===== src/rtl/mas_alu_arb.sv =====
// Round-robin arbiter sharing one MAS ALU between NUM_REQ requesters.
// Launches one op at a time, waits with a timeout guard, returns the result.
module mas_alu_arb #(
  parameter int NUM_REQ = 4,
  parameter int DATA_W  = 32,
  parameter int OP_W    = 4,
  parameter int TIMEOUT = 256
) (
  input  logic                      clk,
  input  logic                      rst_n,
  input  logic [NUM_REQ-1:0]        req_valid,
  output logic [NUM_REQ-1:0]        req_ready,
  input  logic [NUM_REQ*OP_W-1:0]   req_op,
  input  logic [NUM_REQ*DATA_W-1:0] req_a,
  input  logic [NUM_REQ*DATA_W-1:0] req_b,
  output logic                      alu_req,
  output logic [OP_W-1:0]           alu_op,
  output logic [DATA_W-1:0]         alu_a,
  output logic [DATA_W-1:0]         alu_b,
  input  logic                      alu_idle,
  input  logic                      alu_done,
  input  logic [DATA_W-1:0]         alu_result,
  output logic [NUM_REQ-1:0]        rsp_valid,
  input  logic [NUM_REQ-1:0]        rsp_ready,
  output logic [DATA_W-1:0]         rsp_data,
  output logic                      rsp_err,
  output logic                      busy
);

  localparam int IW = (NUM_REQ > 1) ? $clog2(NUM_REQ) : 1;
  localparam int CW = (TIMEOUT > 2) ? $clog2(TIMEOUT) : 1;
  localparam logic [IW-1:0] PTR_RST  = IW'(NUM_REQ - 1);
  localparam logic [CW-1:0] CNT_LAST = CW'(TIMEOUT - 2);

  typedef enum logic [3:0] {
    S_IDLE  = 4'b0001,
    S_ISSUE = 4'b0010,
    S_WAIT  = 4'b0100,
    S_RESP  = 4'b1000
  } state_e;

  state_e              state_q, state_d;
  logic [IW-1:0]       ptr_q, ptr_d;
  logic [IW-1:0]       win_q, win_d;
  logic [OP_W-1:0]     op_q, op_d;
  logic [DATA_W-1:0]   a_q, a_d;
  logic [DATA_W-1:0]   b_q, b_d;
  logic [CW-1:0]       cnt_q, cnt_d;
  logic [DATA_W-1:0]   data_q, data_d;
  logic                err_q, err_d;
  logic [NUM_REQ-1:0]  rvld_q, rvld_d;

  logic                found;
  logic [IW-1:0]       win_c;
  logic [OP_W-1:0]     sel_op;
  logic [DATA_W-1:0]   sel_a;
  logic [DATA_W-1:0]   sel_b;
  logic                grant;
  logic                hs;

  // Search starts just past the last winner, wrapping around.
  always_comb begin : pick
    int j;
    found = 1'b0;
    win_c = '0;
    j     = 0;
    for (int i = 1; i <= NUM_REQ; i++) begin
      j = (int'(ptr_q) + i) % NUM_REQ;
      if (!found && req_valid[IW'(j)]) begin
        found = 1'b1;
        win_c = IW'(j);
      end
    end
  end

  always_comb begin
    sel_op = '0;
    sel_a  = '0;
    sel_b  = '0;
    for (int i = 0; i < NUM_REQ; i++) begin
      if (win_c == IW'(i)) begin
        sel_op = req_op[i*OP_W +: OP_W];
        sel_a  = req_a[i*DATA_W +: DATA_W];
        sel_b  = req_b[i*DATA_W +: DATA_W];
      end
    end
  end

  assign grant     = (state_q == S_IDLE) && found && alu_idle;
  assign req_ready = grant ? (NUM_REQ'(1) << win_c) : '0;
  assign hs        = |(rsp_ready & rvld_q);

  always_comb begin
    state_d = state_q;
    ptr_d   = ptr_q;
    win_d   = win_q;
    op_d    = op_q;
    a_d     = a_q;
    b_d     = b_q;
    cnt_d   = cnt_q;
    data_d  = data_q;
    err_d   = err_q;
    rvld_d  = rvld_q;
    unique case (1'b1)
      (state_q == S_IDLE): begin
        if (grant) begin
          win_d   = win_c;
          op_d    = sel_op;
          a_d     = sel_a;
          b_d     = sel_b;
          state_d = S_ISSUE;
        end
      end
      (state_q == S_ISSUE): begin
        cnt_d   = '0;
        state_d = S_WAIT;
      end
      (state_q == S_WAIT): begin
        // Completion beats expiry when both land together.
        if (alu_done) begin
          data_d  = alu_result;
          err_d   = 1'b0;
          rvld_d  = NUM_REQ'(1) << win_q;
          state_d = S_RESP;
        end else if (cnt_q == CNT_LAST) begin
          data_d  = '0;
          err_d   = 1'b1;
          rvld_d  = NUM_REQ'(1) << win_q;
          state_d = S_RESP;
        end else begin
          cnt_d = cnt_q + CW'(1);
        end
      end
      (state_q == S_RESP): begin
        if (hs) begin
          rvld_d  = '0;
          ptr_d   = win_q;
          state_d = S_IDLE;
        end
      end
      default: state_d = S_IDLE;
    endcase
  end

  always_ff @(posedge clk or negedge rst_n) begin
    if (!rst_n) begin
      state_q <= S_IDLE;
      ptr_q   <= PTR_RST;
      win_q   <= '0;
      op_q    <= '0;
      a_q     <= '0;
      b_q     <= '0;
      cnt_q   <= '0;
      data_q  <= '0;
      err_q   <= 1'b0;
      rvld_q  <= '0;
    end else begin
      state_q <= state_d;
      ptr_q   <= ptr_d;
      win_q   <= win_d;
      op_q    <= op_d;
      a_q     <= a_d;
      b_q     <= b_d;
      cnt_q   <= cnt_d;
      data_q  <= data_d;
      err_q   <= err_d;
      rvld_q  <= rvld_d;
    end
  end

  assign alu_req   = (state_q == S_ISSUE);
  assign alu_op    = op_q;
  assign alu_a     = a_q;
  assign alu_b     = b_q;
  assign rsp_valid = rvld_q;
  assign rsp_data  = data_q;
  assign rsp_err   = err_q;
  assign busy      = (state_q != S_IDLE);

  a_rdy_oh: assert property (@(posedge clk) disable iff (!rst_n)
    $onehot0(req_ready));
  a_vld_oh: assert property (@(posedge clk) disable iff (!rst_n)
    $onehot0(rsp_valid));
  a_req_issue: assert property (@(posedge clk) disable iff (!rst_n)
    alu_req |-> (state_q == S_ISSUE));
  a_state_known: assert property (@(posedge clk) disable iff (!rst_n)
    !$isunknown(state_q));
  a_rsp_stable: assert property (@(posedge clk) disable iff (!rst_n)
    ((|rsp_valid) && !(|(rsp_ready & rsp_valid))) |=> $stable(rsp_data));

endmodule


===== config.mk =====
export PLATFORM = ihp-sg13g2
export DESIGN_NAME = mas_alu_arb
export DESIGN_NICKNAME = d
export VERILOG_FILES = /design/src/rtl/mas_alu_arb.sv
export SDC_FILE = /design/constraint.sdc
export NUM_CORES = 1
export LEC_CHECK = 0
export ABC_AREA = 0
export BUFFER_PORTS_ARGS = -buffer_cell sg13g2_buf_4
export CORE_AREA = 18 18 272 149
export DETAILED_ROUTE_END_ITERATION = 6
export DIE_AREA = 0 0 290 167
export PLACE_DENSITY = 0.89
export SLEW_MARGIN = 20
export SYNTH_ARGS = -nofsm -noshare
export SYNTH_HDL_FRONTEND = slang
export SYNTH_SLANG_ARGS = --single-unit

===== constraint.sdc =====
create_clock -name clk -period 1.35 [get_ports clk]
set_input_delay 0.27 -clock clk [delete_from_list [all_inputs] [get_ports clk]]
set_output_delay 0.27 -clock clk [all_outputs]
set_load 0.1 [all_outputs]

==> metrics.txt, run 1 <==
Total Wirelength 61,800 µm; max-fanout violation count 1; Synth Flop Type dfrbpq_1; antenna diode count 0; Synth Cell Area 0.0162 mm²; Slowest cell on crit path dfrbpq_2; crit path from ptr_q[0]; fmax 0.550 GHz; first-pass GRT wire length 89,200 µm; post-synthesis cell type count 32; worst path cell trace nand2_1, a21oi_1, buf_2, nand3_1, buf_4, nor2b_2, buf_8; PortBufs 426; Layout area overhead 61.6%; Well Taps 0; number of buffers created by CTS 49; Max VDD drop 0.0190 V; crit-path max FO 7; Hold Path End rsp_data[3]; Die Ht 167 µm; syn_area_per_cell 13.6 µm²; core area 0.0326 mm²; critical path type register to output port; Via density 6.46; Remaining DRCs 0; slew at the pin closest to its max-slew limit 0.320 ns; Sink Count 121; commonest non-fill, non-tap cell in the layout buf_4; Final Instance Area 0.0262 mm²; CP max stage delay 0.23 ns; # fillers 1,191; R2R Path End alu_a[23]; total vias in the final route 11,893; crit path launch type register; Post-DP HPWL 48,700 µm; Die W 290 µm; Static Leak 709 nW; sequential-to-total area share from yosys stat 36.6%; Setup TNS -14.02 ns; Register-to-Register Path Depth 13; die area 0.0484 mm²; Routed Antenna Nets 0; gr usage total 16.1%; initial DRC count 971; Post-Route Skew 0.00798 ns; final critical-path required period 1.82 ns; fraction of layout cells with a size suffix above 1 34.1%; placer congestion estimate 0.626; FP Rows 34; nets@finish 2,153; hold path start alu_result[3]; Yosys reg bits 121; initial cell density of the core 49.7%; CTS tree done; Max Root-Sink Buffers 3; pwr/cell area 969 mW/mm²; wire per inst 33.5 µm; first drt pass iteration count 5; Root Buffer buf_8; failing checks max-fanout violations, negative setup slack; dpl cell area 0.0240 mm²; flop-to-flop setup slack -0.30 ns; CTS clk-pin slew, worst paths 0.03 ns; fin crit share 135%; status finished with violations; pre-CTS setup slack -0.391 ns; Synth warnings 1; vias in the first global route 11,654; Clk Latency, worst-skew pair 0.37 ns; setup ws final -0.468 ns; crit end category output port; total gr overflow 0; syn_nets 1,505; Post-Synthesis Cells 1,189; Worst EP arrival 1.55 ns; Worst slew margin 87.2%; Critical R2R Launch state_q[2]; Worst EP required 1.08 ns; antenna violations before repair 0; Final Hold Fails 0; worst min-delay path category input port to register; H-tree Lvls 5; max cap viols 0; unrepaired setup endpoints after global routing yes; placed cells 1,764; WHS Path Cells 3; Final Non-Filler Cells 1,842; max-slew violation count 0; most frequent cells in the layout 455 x buf_4, 282 x o21ai_1, 165 x buf_1; # setup viols final 72; largest net degree at the start of global routing 17; io pins 427
## stage by stage
step | hold WS [ns] | power, mW | utilization [%]
floorplan | 0.270 | 15.4 | -
global placement | 0.276 | 19.3 | 73.7
detailed placement | 0.280 | 19.6 | 73.7
CTS | 0.0559 | 24.8 | 79.2
global route | 0.0495 | 26.2 | 80.4
finish | 0.0739 | 25.4 | 80.4
## registers in the layout, indices dropped and copies added, names as in the netlist
signal,flops
rsp_err,1
rsp_data,32
alu_op,4
cnt_q,8
state_q,4
win_q,2
alu_b,32
ptr_q,2
rsp_valid,4
alu_a,32
## worst max path at each step
stage	end	slack [ns]	cells after the start
5_1_grt	req_ready[3]	-0.55	7
3_3_place_gp	alu_b[7]	-0.22	10
3_5_place_dp	alu_a[17]	-0.39	11
2_1_floorplan	req_ready[3]	-0.43	9
6_report	req_ready[3]	-0.47	7
4_1_cts	req_ready[3]	-0.35	9
## routing by layer
| metal | track usage [%] | wire length [µm] |
|---|---|---|
| Metal5 | 0.0422 | 86 |
| Metal4 | 1.01 | 4950 |
| Metal3 | 25.0 | 26300 |
| Metal2 | 40.1 | 30500 |
## cell families after synthesis
logic type                synth area share, %
AOI/OAI and AO/OA                        25.7
xor gates and xnor gates                0.627
and+or+nand+nor                          27.2
muxes                                   0.112
DFF                                      36.6
buffers and inverters                    9.77
## worst max-delay path, delay by kind of cell (launching register included)
family	cells	cell delay, ns
AOI/OAI and AO/OA	1	0.21
buffers and inverters	3	0.43
DFF	1	0.23
and+or+nand+nor	3	0.30
## cell type report
type                    instances  area, µm²  area share, %
clock buffers                  49       1500           5.75
clock inverters                 7       38.1          0.146
inverters                      44        254          0.971
multi-input cells             896       8740           33.4
flip-flops and latches        121       5930           22.7
repair buffers                725       9710           37.1
## report_power, final
part	switching (mW)	internal, mW
combinational	8.45	4.30
sequential	0.624	6.97
clock	1.50	3.52
total	10.6	14.8
## Yosys cell counts (8+ instances only)
master    instances  area [µm²]
nand3b_1         36         457
inv_1            42         229
and3_1          104        1320
buf_4            24         348
buf_8             8         189
nand2b_1         11        99.8
nand2_1          82         595
nor2b_1          37         336
and2_1           35         318
dfrbpq_1        121        5930
buf_1            64         464
nor2_1           18         131
or2_1            72         653
a21oi_1         113        1030
buf_2            31         281
o21ai_1         282        2560
a21o_1           38         483
nand3_1          40         363
## repair_timing
item,CTS,global route
gates resized for setup,32,40
hold buffers,0,0
setup endpoints to repair,104,109
pin swaps,9,13
setup buffers,13,14
Power figures use the tool's default switching activity.
==> run 2: changes to the inputs <==
- CTS_BUF_LIST: not set -> sg13g2_buf_16
==> metrics.txt, run 2 (synthesis results as in run 1) <==
Pint 17.1 mW; Worst EP arrival 1.45 ns; Layout area overhead 71.5%; CTS tree done; # setup viols final 77; setup ws final -0.366 ns; total gr overflow 0; Well Taps 0; final critical-path required period 1.72 ns; most frequent cells in the layout 444 x buf_4, 282 x o21ai_1, 173 x buf_1; core area 0.0326 mm²; largest net degree at the start of global routing 17; status finished with violations; Total Wirelength 71,600 µm; combinational fraction of design power 48.2%; PortBufs 426; initial cell density of the core 49.7%; gr busiest metal Metal2; FP Rows 34; Routed Antenna Nets 0; Clk pwr share 25.0%; Remaining DRCs 0; Max Root-Sink Buffers 3; failing checks max-fanout violations, negative setup slack; fraction of layout cells with a size suffix above 1 34.9%; Reg power frac 26.8%; max-slew violation count 0; H-tree Lvls 5; worst min-delay path category input port to register; total vias in the final route 13,000; pwr/cell area 1030 mW/mm²; Post-Route Skew 0.00809 ns; slew at the pin closest to its max-slew limit 0.327 ns; GRT Metal3 Usage 26.3%; max-fanout violation count 1; fin crit share 127%; Max VDD drop 0.0261 V; commonest non-fill, non-tap cell in the layout buf_4; first drt pass iteration count 5; Die Ht 167 µm; Post-DP HPWL 48,700 µm; Clk Latency, worst-skew pair 0.29 ns; fmax 0.583 GHz; Worst slew margin 87.0%; crit-path max FO 3; die area 0.0484 mm²; placer congestion estimate 0.626; Worst EP required 1.08 ns; max cap viols 0; Hold Buf Count CTS 0; nets@finish 2,175; crit end category output port; GRT Metal4 Usage 2.45%; wire per inst 38.4 µm; number of buffers created by CTS 49; unrepaired setup endpoints after global routing yes; Final Hold Fails 0; Via density 6.97; Metal2 GRT Util 45.8%; Hold Slack 0.158 ns; io pins 427; first-pass GRT wire length 98,900 µm; initial DRC count 1,537; CTS clk-pin slew, worst paths 0.02 ns; gr usage total 18.0%; antenna violations before repair 0; Root Buffer buf_16; critical path type register to output port; Psw 11.5 mW; vias in the first global route 12,313; Die W 290 µm; Sink Count 121; switching share of power 40.2%; crit path launch type register; Core Util, Final 85.3%; Static Leak 676 nW; antenna diode count 0
==> run 2: cell count changes in the layout (fill, tap and decap cells not counted), sizes merged <==
cell | before | now
buf | 774 | 796
==> run 2: final timing paths <==
path / start / slack (ns) / depth (start not counted) / endpoint
worst min-delay path: alu_result[3] / 0.16 / 3 / rsp_data[3]
worst min register to register: rsp_data[3] / 0.29 / 2 / rsp_data[3]
min in group asynchronous: rst_n / 0.37 / 2 / cnt_q[6]
worst max register to register: state_q[2] / -0.34 / 14 / alu_a[0]
max in group asynchronous: rst_n / 0.61 / 3 / alu_b[25]
worst max-delay path: state_q[2] / -0.37 / 9 / req_ready[3]
==> run 2: repair_timing <==
item                                    4_1_cts  5_1_grt
endpoints found under the setup margin      103      117
setup buffers                                38       22
gates resized for setup                      99       32
pin swaps                                    40       39
==> run 2: cell type report <==
| type | instances | area, µm² |
|---|---|---|
| Timing Repair Buffer | 747 | 10600 |
| Clock buffer | 49 | 2220 |
| Multi-Input combinational cell | 896 | 8780 |
| Inverter | 44 | 254 |
| Fill cell | 970 | 4790 |
| Clock inverter | 7 | 38.1 |
| Sequential cell | 121 | 5930 |
==> run 2: layer usage <==
layer,share of wire (%),vias up,wire [µm]
Metal1,-,5564,-
Metal3,40,1291,28600
Metal2,46,6095,32700
Metal5,0.46,-,331
Metal4,14,50,9970
==> run 2: worst max-delay path, cell delays in order, from the launching register on <==
cell and delay (ns):
dfrbpq_2 0.20, or4_2 0.25, inv_2 0.05, nand3_1 0.10, buf_4 0.12, inv_8 0.03
nand3_1 0.09, buf_4 0.11, nor2b_2 0.08, buf_8 0.13
==> run 2: stage by stage <==
stage / TNS [ns] / power [mW] / setup slack [ns] / instance area [µm²] / std cells
2_1_floorplan: -1.65 / 15.4 / -0.427 / 16200 / 1189
3_3_place_gp: -8.96 / 19.3 / -0.221 / 24000 / 1761
3_5_place_dp: -18.57 / 19.6 / -0.391 / 24000 / 1764
4_1_cts: -9.91 / 27.7 / -0.252 / 27500 / 1855
5_1_grt: -24.05 / 29.3 / -0.432 / 27800 / 1864
6_report: -19.02 / 28.6 / -0.366 / 27800 / 1864
==> run 2: power by group through the flow <==
stage / Combinational (mW) / Clock [mW] / Sequential, mW
after CTS: 13.1 / 7.04 / 7.58
after global routing: 14.3 / 7.31 / 7.75
final: 13.8 / 7.14 / 7.67
after global placement: 11.7 / 0 / 7.54
after detailed placement: 12.0 / 0 / 7.58
after floorplan: 3.25 / 0 / 12.2
